==> config.mk <==
export PLATFORM = ihp-sg13g2
export DESIGN_NAME = mem_stage
export DESIGN_NICKNAME = d
export VERILOG_FILES = /design/src/rtl/mem_stage.sv
export SDC_FILE = /design/constraint.sdc
export NUM_CORES = 1
export LEC_CHECK = 0
export BUFFER_PORTS_ARGS = -buffer_cell sg13g2_buf_2
export CORE_UTILIZATION = 25
export DETAILED_ROUTE_END_ITERATION = 10
export GPL_TIMING_DRIVEN = 0
export PLACE_DENSITY_LB_ADDON = 0.08
export SYNTH_ARGS = -nofsm -noshare
export SYNTH_HDL_FRONTEND = slang
export SYNTH_SLANG_ARGS = --single-unit
==> constraint.sdc <==
create_clock -name clk -period 9.17 [get_ports clk]
set_clock_uncertainty 0.1 [all_clocks]
set_input_delay 1.834 -clock clk [delete_from_list [all_inputs] [get_ports clk]]
set_output_delay 1.834 -clock clk [all_outputs]
set_load 0.02 [all_outputs]
==> src/rtl/mem_stage.sv <==
// mem_stage: RV32I memory-access stage between EX/MEM and write-back.
// Drives a req/ack data bus for loads and stores. It steers store bytes onto
// the correct lanes and extracts and extends load data. It detects misaligned
// or illegal-width accesses and requests a pipeline stall while a bus access
// is outstanding.
module mem_stage #(
    parameter int XLEN = 32
) (
    input  logic            clk,
    input  logic            rst,
    input  logic            flush,
    input  logic            ex_valid,
    input  logic [XLEN-1:0] ex_pc,
    input  logic [XLEN-1:0] ex_alu_result,
    input  logic [XLEN-1:0] ex_store_data,
    input  logic [4:0]      ex_rd,
    input  logic            ex_reg_write,
    input  logic            ex_mem_read,
    input  logic            ex_mem_write,
    input  logic [2:0]      ex_funct3,
    output logic            dmem_req,
    output logic            dmem_we,
    output logic [XLEN-1:0] dmem_addr,
    output logic [XLEN-1:0] dmem_wdata,
    output logic [3:0]      dmem_be,
    input  logic            dmem_ack,
    input  logic [XLEN-1:0] dmem_rdata,
    output logic            stall_req,
    output logic            wb_valid,
    output logic [XLEN-1:0] wb_pc,
    output logic [4:0]      wb_rd,
    output logic            wb_reg_write,
    output logic [XLEN-1:0] wb_data,
    output logic            wb_exc
);

    typedef enum logic {
        IDLE = 1'b0,
        BUSY = 1'b1
    } state_t;

    state_t          state_q, state_d;
    logic            drop_q, drop_d;
    logic            dmem_req_q, dmem_req_d;
    logic            dmem_we_q, dmem_we_d;
    logic [XLEN-1:0] dmem_addr_q, dmem_addr_d;
    logic [XLEN-1:0] dmem_wdata_q, dmem_wdata_d;
    logic [3:0]      dmem_be_q, dmem_be_d;
    logic            wb_valid_q, wb_valid_d;
    logic [XLEN-1:0] wb_pc_q, wb_pc_d;
    logic [4:0]      wb_rd_q, wb_rd_d;
    logic            wb_reg_write_q, wb_reg_write_d;
    logic [XLEN-1:0] wb_data_q, wb_data_d;
    logic            wb_exc_q, wb_exc_d;

    logic            is_access;
    logic            illegal;
    logic            misaligned;
    logic            access_exc;
    logic            start;
    logic [XLEN-1:0] st_wdata;
    logic [3:0]      st_be;
    logic [XLEN-1:0] ld_shifted;
    logic [XLEN-1:0] ld_data;
    logic            drop_now;

    // Classify the instruction in EX/MEM: aligned bus access, faulting access, or neither.
    always_comb begin
        is_access  = ex_valid & (ex_mem_read | ex_mem_write) & ~flush;
        illegal    = (ex_funct3 == 3'b011) | (ex_funct3[2:1] == 2'b11)
                   | (ex_mem_read & ex_mem_write);
        case (ex_funct3[1:0])
            2'b01:   misaligned = ex_alu_result[0];
            2'b10:   misaligned = |ex_alu_result[1:0];
            default: misaligned = 1'b0;
        endcase
        access_exc = is_access & (illegal | misaligned);
        start      = is_access & ~(illegal | misaligned);
    end

    // Replicate store data across lanes and pick the byte enables for the access width.
    always_comb begin
        case (ex_funct3[1:0])
            2'b00: begin
                st_wdata = {4{ex_store_data[7:0]}};
                st_be    = 4'b0001 << ex_alu_result[1:0];
            end
            2'b01: begin
                st_wdata = {2{ex_store_data[15:0]}};
                st_be    = ex_alu_result[1] ? 4'b1100 : 4'b0011;
            end
            default: begin
                st_wdata = ex_store_data;
                st_be    = 4'b1111;
            end
        endcase
    end

    // Shift the addressed byte/half down to bit 0 and extend it to a full word.
    always_comb begin
        ld_shifted = dmem_rdata >> {ex_alu_result[1:0], 3'b000};
        case (ex_funct3)
            3'b000:  ld_data = {{24{ld_shifted[7]}}, ld_shifted[7:0]};
            3'b100:  ld_data = {24'd0, ld_shifted[7:0]};
            3'b001:  ld_data = {{16{ld_shifted[15]}}, ld_shifted[15:0]};
            3'b101:  ld_data = {16'd0, ld_shifted[15:0]};
            default: ld_data = dmem_rdata;
        endcase
    end

    // Next-state, bus-request and MEM/WB logic; unloaded cycles leave a bubble in MEM/WB.
    always_comb begin
        state_d        = state_q;
        drop_d         = drop_q;
        dmem_req_d     = dmem_req_q;
        dmem_we_d      = dmem_we_q;
        dmem_addr_d    = dmem_addr_q;
        dmem_wdata_d   = dmem_wdata_q;
        dmem_be_d      = dmem_be_q;
        wb_valid_d     = 1'b0;
        wb_reg_write_d = 1'b0;
        wb_exc_d       = 1'b0;
        wb_pc_d        = wb_pc_q;
        wb_rd_d        = wb_rd_q;
        wb_data_d      = wb_data_q;
        drop_now       = drop_q | flush;
        stall_req      = 1'b0;

        case (state_q)
            IDLE: begin
                drop_d       = 1'b0;
                dmem_req_d   = 1'b0;
                dmem_we_d    = 1'b0;
                dmem_addr_d  = '0;
                dmem_wdata_d = '0;
                dmem_be_d    = 4'b0000;
                stall_req    = start;
                if (start) begin
                    state_d      = BUSY;
                    dmem_req_d   = 1'b1;
                    dmem_we_d    = ex_mem_write;
                    dmem_addr_d  = {ex_alu_result[XLEN-1:2], 2'b00};
                    dmem_wdata_d = ex_mem_write ? st_wdata : '0;
                    dmem_be_d    = ex_mem_write ? st_be : 4'b0000;
                end else if (access_exc) begin
                    wb_valid_d = 1'b1;
                    wb_exc_d   = 1'b1;
                    wb_pc_d    = ex_pc;
                    wb_rd_d    = ex_rd;
                    wb_data_d  = ex_alu_result;
                end else if (ex_valid && !flush) begin
                    wb_valid_d     = 1'b1;
                    wb_pc_d        = ex_pc;
                    wb_rd_d        = ex_rd;
                    wb_reg_write_d = ex_reg_write;
                    wb_data_d      = ex_alu_result;
                end
            end
            BUSY: begin
                stall_req = ~dmem_ack;
                if (dmem_ack) begin
                    state_d      = IDLE;
                    drop_d       = 1'b0;
                    dmem_req_d   = 1'b0;
                    dmem_we_d    = 1'b0;
                    dmem_addr_d  = '0;
                    dmem_wdata_d = '0;
                    dmem_be_d    = 4'b0000;
                    if (!drop_now) begin
                        wb_valid_d     = 1'b1;
                        wb_pc_d        = ex_pc;
                        wb_rd_d        = ex_rd;
                        wb_reg_write_d = ex_mem_read & ex_reg_write;
                        wb_data_d      = ex_mem_read ? ld_data : ex_alu_result;
                    end
                end else begin
                    drop_d = drop_now;
                end
            end
            default: begin
                state_d = IDLE;
            end
        endcase

        if (rst) begin
            stall_req = 1'b0;
        end
    end

    // State, bus and MEM/WB registers; reset abandons any outstanding access.
    always_ff @(posedge clk or posedge rst) begin
        if (rst) begin
            state_q        <= IDLE;
            drop_q         <= 1'b0;
            dmem_req_q     <= 1'b0;
            dmem_we_q      <= 1'b0;
            dmem_addr_q    <= '0;
            dmem_wdata_q   <= '0;
            dmem_be_q      <= 4'b0000;
            wb_valid_q     <= 1'b0;
            wb_pc_q        <= '0;
            wb_rd_q        <= 5'd0;
            wb_reg_write_q <= 1'b0;
            wb_data_q      <= '0;
            wb_exc_q       <= 1'b0;
        end else begin
            state_q        <= state_d;
            drop_q         <= drop_d;
            dmem_req_q     <= dmem_req_d;
            dmem_we_q      <= dmem_we_d;
            dmem_addr_q    <= dmem_addr_d;
            dmem_wdata_q   <= dmem_wdata_d;
            dmem_be_q      <= dmem_be_d;
            wb_valid_q     <= wb_valid_d;
            wb_pc_q        <= wb_pc_d;
            wb_rd_q        <= wb_rd_d;
            wb_reg_write_q <= wb_reg_write_d;
            wb_data_q      <= wb_data_d;
            wb_exc_q       <= wb_exc_d;
        end
    end

    assign dmem_req     = dmem_req_q;
    assign dmem_we      = dmem_we_q;
    assign dmem_addr    = dmem_addr_q;
    assign dmem_wdata   = dmem_wdata_q;
    assign dmem_be      = dmem_be_q;
    assign wb_valid     = wb_valid_q;
    assign wb_pc        = wb_pc_q;
    assign wb_rd        = wb_rd_q;
    assign wb_reg_write = wb_reg_write_q;
    assign wb_data      = wb_data_q;
    assign wb_exc       = wb_exc_q;

endmodule

==> impl_results.md, run 1 <==
* Status: complete, but fails checks
* Failing checks: fanout limit
* Clock Sinks at 142
* Crit path largest cell delay at 290 ps
* Vias in the first global route at 7144
* CTS tree: done
* Starting DRT DRC Count at 375
* Post-synth cell types at 30
* Vias per Instance at 5.807
* Clock transition at the registers of the reported paths at 30 ps
* Initial Utilization at between 20% and 30%
* Cell Pwr Density at 114.2 nW/um2
* Pre-CTS WS at 4188 ps
* Crit path DAT at 3040 ps
* Rel. slew slack at 84.12%
* WL/cell at ~39 um
* Critical-path top delay cell: a221oi_1
* Total gr overflow at 0
* Die span in y at ~260 um
* Mapped Cells at slightly below 700
* Setup ws final at 4194 ps
* N_taps at 0
* GRT Overall Usage at 8.353%
* Metal3 WL at 20990 um
* Synth area leaders: dfrbpq_1, mux2_1, a21oi_1, o21ai_1, nand2_1
* H-tree levels at 5
* Fmax at 0.2010 GHz
* Slew @ Worst Pin at 398.1 ps
* GP Congestion at 0.5687
* Layout area overhead at 37.37%
* Post-CTS setup buffers at 0
* Pins over their fanout limit at 1
* Chip width at 258.3 um
* Final core utilization at roughly a third
* Rows at just under 60
* Post-synth top cells: dfrbpq_1, a21oi_1, nand2_1
* Seq cells post-synth at between 100 and 150
* Critical path data required time at 7240 ps
* Fraction of layout cells with a size suffix above 1 at 32.61%
* Largest area contributor in the netlist: dfrbpq_1
* WS Path Type: in2out
* Cell Area, Placed at around 16000 um2
* Hold_buf cts at 0
* Prevailing post-synth register cell: dfrbpq_1
* Global-route wire length before repair at ~60000 um
* Final period util at 54.26%
* Cell area after layout at 17130 um2
* DPL Wire Length at 35030 um
* Tot Pwr at between 1500 and 2000 uW
* IO Count at 287
* Seq/Total Area, Yosys at 55.81%
* Count leader, synth: dfrbpq_1
* Max cap viols at 0
* Drt first pass iters at 4
* Top-area cell type share of the netlist area at 55.81%
* Synth warn at 1
* Final setup TNS at 0 ps
* # nets final at 1233
* Slew Viols, Final at 0
* Metal2 WL at 20780 um
* Min-Delay Path Class: reg2reg
* Inserted Clock Buffers at 49
* Final Critical Period at 4976 ps
* DR vias at ~6400
* Antenna-violating nets left at 0
* Root Buffer: buf_8
* Antenna diodes at 0
* IO buf count at 281
* Post-Synthesis Cell Area at roughly 12000 um2
* Wire length on Metal4 at between 1000 and 1500 um
* Final Hold Vio Count at 0
* RSZ-0062 raised after global routing: no
* Critical path launch point type: primary input
* LEAKAGE at 2.082 uW
* Mapped Avg Cell Area at 18.23 um2
* Worst path cell trace: buf_8 > nor2b_1 > buf_4 > buf_1 > a221oi_1 > and2_1 > buf_8 > or2_1 > and2_1 > buf_2
* Worst-case vdd ir drop at 0.001620 V
* Initial antenna violation count at 0
* Die area at between 60000 and 70000 um2
* Largest net degree at the start of global routing at 17
* Drt drc at 0
* Worst-skew pair later-pin latency at about 360 ps
* WL final at 42790 um
* Worst Setup End Kind: output pin
* Max FO, Critical Path at 8
* Post_cts resized at 0
* Total core area at 48830 um2
* Clock buffer depth at 3
* # setup viols final at 0
## report_power, final
group          internal, uW  switching (uW)  total [uW]
sequential              921            21.5         943
combinational           105             138         243
clock                   522             247         770
total                  1550             406        1960
## critical path, delay by kind of cell
family	cells	cell delay (ps)
AOI/OAI and AO/OA	1	290
buffers and inverters	5	510
and+or+nand+nor	4	400
## stage by stage
| step | std cells | hold WS, ps |
|---|---|---|
| after floorplan | 685 | 206.5 |
| final | 1101 | 182.4 |
| after CTS | 1101 | 183.3 |
| after global routing | 1101 | 188.9 |
| after detailed placement | 1038 | 176.6 |
| after global placement | 966 | 171.5 |
## cells by family (layout without fill, tap and decap cells)
family          Yosys count  count (layout)  share of synthesized area (%)
flops                   142             142                          55.81
compound gates          207             207                          16.68
other cells               1               2                        0.05822
simple gates            152             152                          10.15
mux                      54              54                          8.020
buf+inv                 128             544                          9.286
## layout by cell type (no fill, tap or decap), drive strengths merged
cell type,instances
nand3b,9
and2,5
or3,1
mux4,1
buf,456
a21oi,76
dfrbpq,142
nor2b,16
or4,1
nor4,1
nor2,20
a221oi,17
inv,88
o21ai,65
a21o,12
or2,2
tielo,2
nand2b,3
nor3,12
nand2,75
mux2,53
nand3,7
a22oi,37
## layer usage
layer	vias to the layer above	part of all wire, %	global-route usage [%]
Metal5	-	0.021	0
Metal4	2	2.4	0.3369
Metal3	99	49	14.83
Metal2	3009	49	18.57
Metal1	3284	-	-
## area by class of cell
| cell class | count | area, um2 |
|---|---|---|
| Clock buffer | 49 | 1504 |
| Timing Repair Buffer | 353 | 3072 |
| Buffer | 54 | 740.3 |
| Multi-Input combinational cell | 413 | 4345 |
| Inverter | 74 | 417.3 |
| Tie cell | 2 | 14.52 |
| Fill cell | 3228 | 31700 |
| Sequential cell | 142 | 6956 |
| Clock inverter | 14 | 76.20 |
## final timing paths
path / start / end / slack, ps / cells after the start
min in group asynchronous: rst / wb_pc[24]$_DFFE_PP0P_ / 1810 / 3
hold / removal: wb_data[8]$_DFFE_PP0P_ / wb_data[8]$_DFFE_PP0P_ / 180 / 2
setup reg to reg: state_q$_DFF_PP0_ / dmem_wdata[21]$_DFFE_PP0P_ / 7270 / 10
setup / recovery: ex_funct3[0] / stall_req / 4190 / 10
max in group asynchronous: rst / dmem_addr[7]$_DFFE_PP0P_ / 6320 / 6
hold reg to reg: wb_data[8]$_DFFE_PP0P_ / wb_data[8]$_DFFE_PP0P_ / 180 / 2
## registers in the layout (all words and copies together) (netlist names)
signal and flops:
dmem_req 1, wb_exc 1, dmem_be 4, drop_q 1, dmem_addr 30, state_q 1, dmem_we 1, wb_data 32
wb_pc 32, dmem_wdata 32, wb_rd 5, wb_reg_write 1, wb_valid 1
Note: power is estimated with default switching activity, not from simulation.
==> run 2, diff against run 1 <==
clock period = 4.03 ns   (was 9.17 ns; I/O delays follow)
==> run 2 against run 1 <==
Compared with the run above: sequential power up 130%; via count down 0.45%; the flow still finishes with violations (fanout limit); critical path depth unchanged; setup slack worse by 3100 ps; register-to-register slack worse by 5200 ps; wire length down 0.77%; sequential cell count unchanged; combinational power up 130%; die area unchanged; clock power up 130%; non-clock buffer count down 1; largest cell class unchanged.
==> impl_results.md, run 2 (synthesis results as in run 1) <==
* Status: complete, but fails checks
* Failing checks: fanout limit
* Antenna-violating nets left at 0
* IO Count at 287
* Metal3 WL at 20560 um
* WP buf/inv at 5
* Rel. slew slack at between 80% and 90%
* N_taps at 0
* Clock buffer depth at 3
* # setup viols final at 0
* Post-CTS setup buffers at 0
* Post_cts resized at 0
* # nets final at 1232
* Crit path max-delay family: buffers and inverters
* Sequential fraction of design power at 48.3%
* Global-route wire length before repair at 59280 um
* Largest net degree at the start of global routing at 17
* Max FO, Critical Path at 8
* Initial Utilization at 25.53%
* Layout area overhead at 37.33%
* Final core utilization at 35.06%
* Combinational power share at 12.5%
* Starting DRT DRC Count at 273
* CTS tree: done
* GRT Overall Usage at under 10%
* Vias in the first global route at roughly 7100
* Slew Viols, Final at 0
* IO buf count at about 280
* LEAKAGE at 2.088 uW
* Clock Sinks at 142
* Psw at between 900 and 1000 uW
* Commonest non-fill, non-tap cell in the layout: buf_2
* RSZ-0062 raised after global routing: no
* Pins over their fanout limit at 1
* Clock transition at the registers of the reported paths at 20 ps
* GP Congestion at 0.5725
* Antenna diodes at 0
* Chip width at 258.3 um
* Fmax at 0.3426 GHz
* Crit path largest cell delay at 280 ps
* Slew @ Worst Pin at 422.3 ps
* Die span in y at 258.3 um
* Final Critical Period at 2919 ps
* DR vias at 6365
* Worst-skew pair later-pin latency at 370 ps
* Final Hold Vio Count at 0
* Inserted Clock Buffers at 49
* Root Buffer: buf_8
* Drt drc at 0
* Critical-path top delay cell: a221oi_1
* Die area at 66720 um2
* Highest metal used: Metal4
* Drt first pass iters at 4
* Hold_buf cts at 0
* Worst-case vdd ir drop at 0.002979 V
* Critical path launch point type: primary input
* Sw Share at 20.54%
* Vias per Instance at 5.786
* Critical path data required time at roughly 3100 ps
* WS Path Type: in2out
* Tot Pwr at about 4400 uW
* Most frequent cells in the layout: buf_2, dfrbpq_1, buf_1
* Clock power frac at 39.2%
* Minimum hold slack at 179.2 ps
* DPL Wire Length at around 35000 um
* Crit path DAT at 2010 ps
* Wire length on Metal4 at 522 um
* Final period util at 72.43%
* WL/cell at 38.60 um
* Fraction of layout cells with a size suffix above 1 at roughly a third
* Max cap viols at 0
* Total gr overflow at 0
* Cell Pwr Density at 259.1 nW/um2
* Initial antenna violation count at 0
* Min-Delay Path Class: reg2reg
* Int Pwr at about 3500 uW
* Rows at a little under 60
* Metal2 WL at approximately 21000 um
* Worst path cell trace: buf_8 > nor2b_1 > buf_4 > buf_1 > a221oi_1 > and2_1 > buf_8 > or2_1 > and2_1 > buf_2
* H-tree levels at 5
* Final setup TNS at 0 ps
* Worst Setup End Kind: output pin
* Total core area at 48830 um2
* WL final at about 42000 um
run 2: tightest hold or removal path, stage by stage (launching register included):
cell and delay (ps):
dfrbpq_1 170, nand2_1 30, o21ai_1 40
run 2: area by class of cell:
type | count | area [um2]
Fill cell | 3215 | 31710
Sequential cell | 142 | 6956
Multi-Input combinational cell | 413 | 4345
Timing Repair Buffer | 352 | 3065
Clock buffer | 49 | 1504
Buffer | 54 | 740.3
Inverter | 74 | 419.1
Clock inverter | 14 | 76.20
Tie cell | 2 | 14.52
run 2: worst paths after layout:
kind / start / endpoint / slack (ps) / cells after the start
setup / recovery: ex_funct3[0] / stall_req / 1110 / 10
hold / removal: dmem_wdata[29]$_DFFE_PP0P_ / dmem_wdata[29]$_DFFE_PP0P_ / 180 / 2
setup reg to reg: state_q$_DFF_PP0_ / dmem_wdata[31]$_DFFE_PP0P_ / 2110 / 10
hold reg to reg: dmem_wdata[29]$_DFFE_PP0P_ / dmem_wdata[29]$_DFFE_PP0P_ / 180 / 2
max in group asynchronous: rst / wb_pc[16]$_DFFE_PP0P_ / 2100 / 7
min in group asynchronous: rst / dmem_wdata[4]$_DFFE_PP0P_ / 900 / 4
run 2: metrics by stage:
stage / cells / area (um2) / setup WS (ps)
final: 1100 / 17120 / 1111
after global routing: 1100 / 17120 / 1034
after CTS: 1100 / 17120 / 1099
after detailed placement: 1037 / 15540 / 1103
after global placement: 966 / 15030 / 155.5
after floorplan: 685 / 12480 / 967.7
run 2: power by group through the flow:
| stage | clock network [uW] | logic, uW | registers (uW) |
|---|---|---|---|
| 6_report | 1740 | 553 | 2140 |
| 5_1_grt | 1830 | 598 | 2160 |
| 4_1_cts | 1760 | 561 | 2150 |
| 3_5_place_dp | 0 | 560 | 2160 |
| 3_3_place_gp | 0 | 545 | 2170 |
| 2_1_floorplan | 0 | 195 | 2250 |
run 2: per-layer routing:
metal	up-vias	GRT usage, %
Metal2	3018	18.98
Metal1	3271	-
Metal4	0	0.006478
Metal5	-	0
Metal3	76	14.47
==> run 3, diff against run 2 <==
ABC_AREA = 1   (was unset)
clock period = 3 ns   (was 4.03 ns; I/O delays follow)
==> run 3 against run 2 <==
Compared with the run above: the flow still finishes with violations (fanout limit); worst hold slack better by 4.6 ps; register-to-register slack worse by 1000 ps; power is 38% higher; wire length is 6.4% higher; combinational power is 52% higher; count of clock-buffer cells in the layout stayed put; via count is 11% higher; critical path depth is 2 higher; synthesized area is 4.7% higher; first-iteration DRC count is 7.0% higher; die area is 4.0% higher.
==> impl_results.md, run 3 <==
* Drt drc at 0
* Vias in the first global route at about 8000
* LEAKAGE at around 2.2 uW
* Int Pwr at roughly 4800 uW
* # nets final at 1439
* Crit path largest cell delay at ~270 ps
* N_taps at 0
* Root Buffer: buf_8
* Vias per Instance at between 5 and 6
* WL final at around 45000 um
* Metal3 WL at 22710 um
* Worst path cell trace: buf_8 > buf_1 > nor2_2 > buf_8 > buf_1 > a21oi_2 > nand3_1 > buf_4 > nand2_1 > inv_1 > nor2_1 > buf_2
* Count leader, synth: nand2_1
* Synth warn at 1
* Initial Utilization at 25.24%
* Largest net degree at the start of global routing at 17
* Wire length on Metal4 at 385 um
* Commonest non-fill, non-tap cell in the layout: buf_2
* Clock buffer depth at 3
* Fmax at 0.3824 GHz
* Worst-case vdd ir drop at 0.01286 V
* Total core area at between 50000 and 60000 um2
* Pre-CTS WS at -6.971 ps
* Prevailing post-synth register cell: dfrbpq_1
* Max FO, Critical Path at 8
* Crit path max-delay family: buffers and inverters
* Final period util at between 80 and 90%
* Top-area cell type share of the netlist area at 53.30%
* GRT Overall Usage at 8.469%
* Post-CTS setup buffers at 0
* Worst-skew pair later-pin latency at 370 ps
* RSZ-0062 raised after global routing: no
* Clock power frac at about two fifths
* Cell Area, Placed at 16150 um2
* Critical path data required time at 2300 ps
* Drt first pass iters at 4
* Mapped Avg Cell Area at 14.71 um2
* WP buf/inv at 7
* H-tree levels at 5
* Final Critical Period at 2615 ps
* Failing checks: fanout limit
* Die area at 69420 um2
* Layout area overhead at 35.88%
* DR vias at 7072
* Mapped Cells at 887
* Seq cells post-synth at 142
* Die span in y at approximately 260 um
* Worst Setup End Kind: output pin
* Seq/Total Area, Yosys at 53.30%
* Total gr overflow at 0
* Status: complete, but fails checks
* Tot Pwr at 6137 uW
* Post-synth cell types at 26
* Starting DRT DRC Count at 292
* Sw Share at 21.92%
* Setup ws final at 385.2 ps
* Chip width at 263.5 um
* Max cap viols at 0
* Slew @ Worst Pin at about 430 ps
* Clock Sinks at 142
* Cell area after layout at about 18000 um2
* Combinational power share at 13.7%
* IO Count at between 200 and 300
* Rel. slew slack at 82.81%
* Initial antenna violation count at 0
* Cell Pwr Density at 346.1 nW/um2
* Hold_buf cts at 0
* Pins over their fanout limit at 1
* Inserted Clock Buffers at between 40 and 50
* WS Path Type: in2out
* WL/cell at 34.57 um
* Rows at 60
* Post-synth top cells: nand2_1, dfrbpq_1, o21ai_1
* Critical path launch point type: primary input
* DPL Wire Length at 36730 um
* Most frequent cells in the layout: buf_2, nand2_1, dfrbpq_1
* Antenna diodes at 0
* Clock transition at the registers of the reported paths at approximately 30 ps
* GP Congestion at 0.5501
* CTS tree: done
* Largest area contributor in the netlist: dfrbpq_1
* Antenna-violating nets left at 0
* Synth area leaders: dfrbpq_1, nand2_1, o21ai_1, inv_1, nor2_1
* Post-Synthesis Cell Area at 13050 um2
* IO buf count at 281
* Critical-path top delay cell: buf_1
* Metal2 WL at 22100 um
* Final setup TNS at 0 ps
* # setup viols final at 0
* Minimum hold slack at approximately 180 ps
* Fraction of layout cells with a size suffix above 1 at between 20% and 30%
* Layout fillers at ~3600
* Global-route wire length before repair at roughly 64000 um
* Psw at around 1300 uW
* Slew Viols, Final at 0
* Min-Delay Path Class: reg2reg
* Post_cts resized at 0
* Sequential fraction of design power at 47.8%
* Crit path DAT at 1910 ps
* Final Hold Vio Count at 0
[run 3: cell types whose count changed after synthesis, sizes merged, moves of 26 or more]
cell,delta
nor2,+50
a21oi,-34
inv,+41
nand2,+188
mux2,-53
o21ai,+59
nand3,+30
a22oi,-26
[run 3: worst register-to-register path, stage delays in order (launching register included)]
cell and delay (ps):
dfrbpq_1 190, nor3_2 140, nand3_1 110, buf_4 130, nand3_1 70, buf_8 100
buf_16 70, buf_1 340, buf_8 180, buf_1 210, nand2_1 100, o21ai_1 50
[run 3: metrics by stage]
stage          utilization, %  instances
2_1_floorplan               -        888
3_3_place_gp            30.19       1169
3_5_place_dp            31.24       1244
4_1_cts                 34.29       1307
5_1_grt                 34.29       1307
6_report                34.29       1307
[run 3: area by class of cell]
type | count | area (um2) | share of cell area [%]
clock buffers | 49 | 1504 | 8.482
clock inverters | 14 | 76.20 | 0.4297
multi-input cells | 574 | 4707 | 26.54
flip-flops and latches | 142 | 6956 | 39.23
tie cells | 2 | 14.52 | 0.08185
plain buffers | 55 | 742.1 | 4.185
repair buffers | 356 | 3094 | 17.44
inverters | 115 | 640.5 | 3.612
[run 3: worst paths after layout]
path                       depth (start not counted)                    endpoint  slack [ps]                     start
max reg2reg                                       11       wb_pc[31]$_DFFE_PP0P_        1070         state_q$_DFF_PP0_
min reg2reg                                        2    dmem_addr[3]$_DFFE_PP0P_         180  dmem_addr[3]$_DFFE_PP0P_
max                                               12                   stall_req         390              ex_funct3[1]
min in group asynchronous                          4        wb_rd[1]$_DFFE_PP0P_         660                       rst
max in group asynchronous                          6  dmem_wdata[31]$_DFFE_PP0P_        1440                       rst
min                                                2    dmem_addr[3]$_DFFE_PP0P_         180  dmem_addr[3]$_DFFE_PP0P_
[run 3: power groups by stage]
stage / Combinational (uW) / Clock [uW] / Sequential (uW)
after detailed placement: 856 / 0 / 2950
after global placement: 827 / 0 / 2960
final: 839 / 2360 / 2930
after global routing: 928 / 2510 / 2950
after CTS: 860 / 2400 / 2930
after floorplan: 301 / 0 / 3090
[run 3: logic make-up after synthesis]
logic type	after synthesis	share of synthesized area [%]
AOI/OAI and AO/OA	186	13.48
other	1	0.05561
and+or+nand+nor	388	22.58
buffers and inverters	170	10.58
DFF	142	53.30
[run 3: per-layer routing]
| layer | vias up | GRT usage, % | part of all wire, % |
|---|---|---|---|
| Metal1 | 3748 | - | - |
| Metal2 | 3284 | 18.68 | 49 |
| Metal3 | 40 | 15.42 | 50 |
| Metal4 | 0 | 0 | 0.85 |
| Metal5 | - | 0 | 0 |
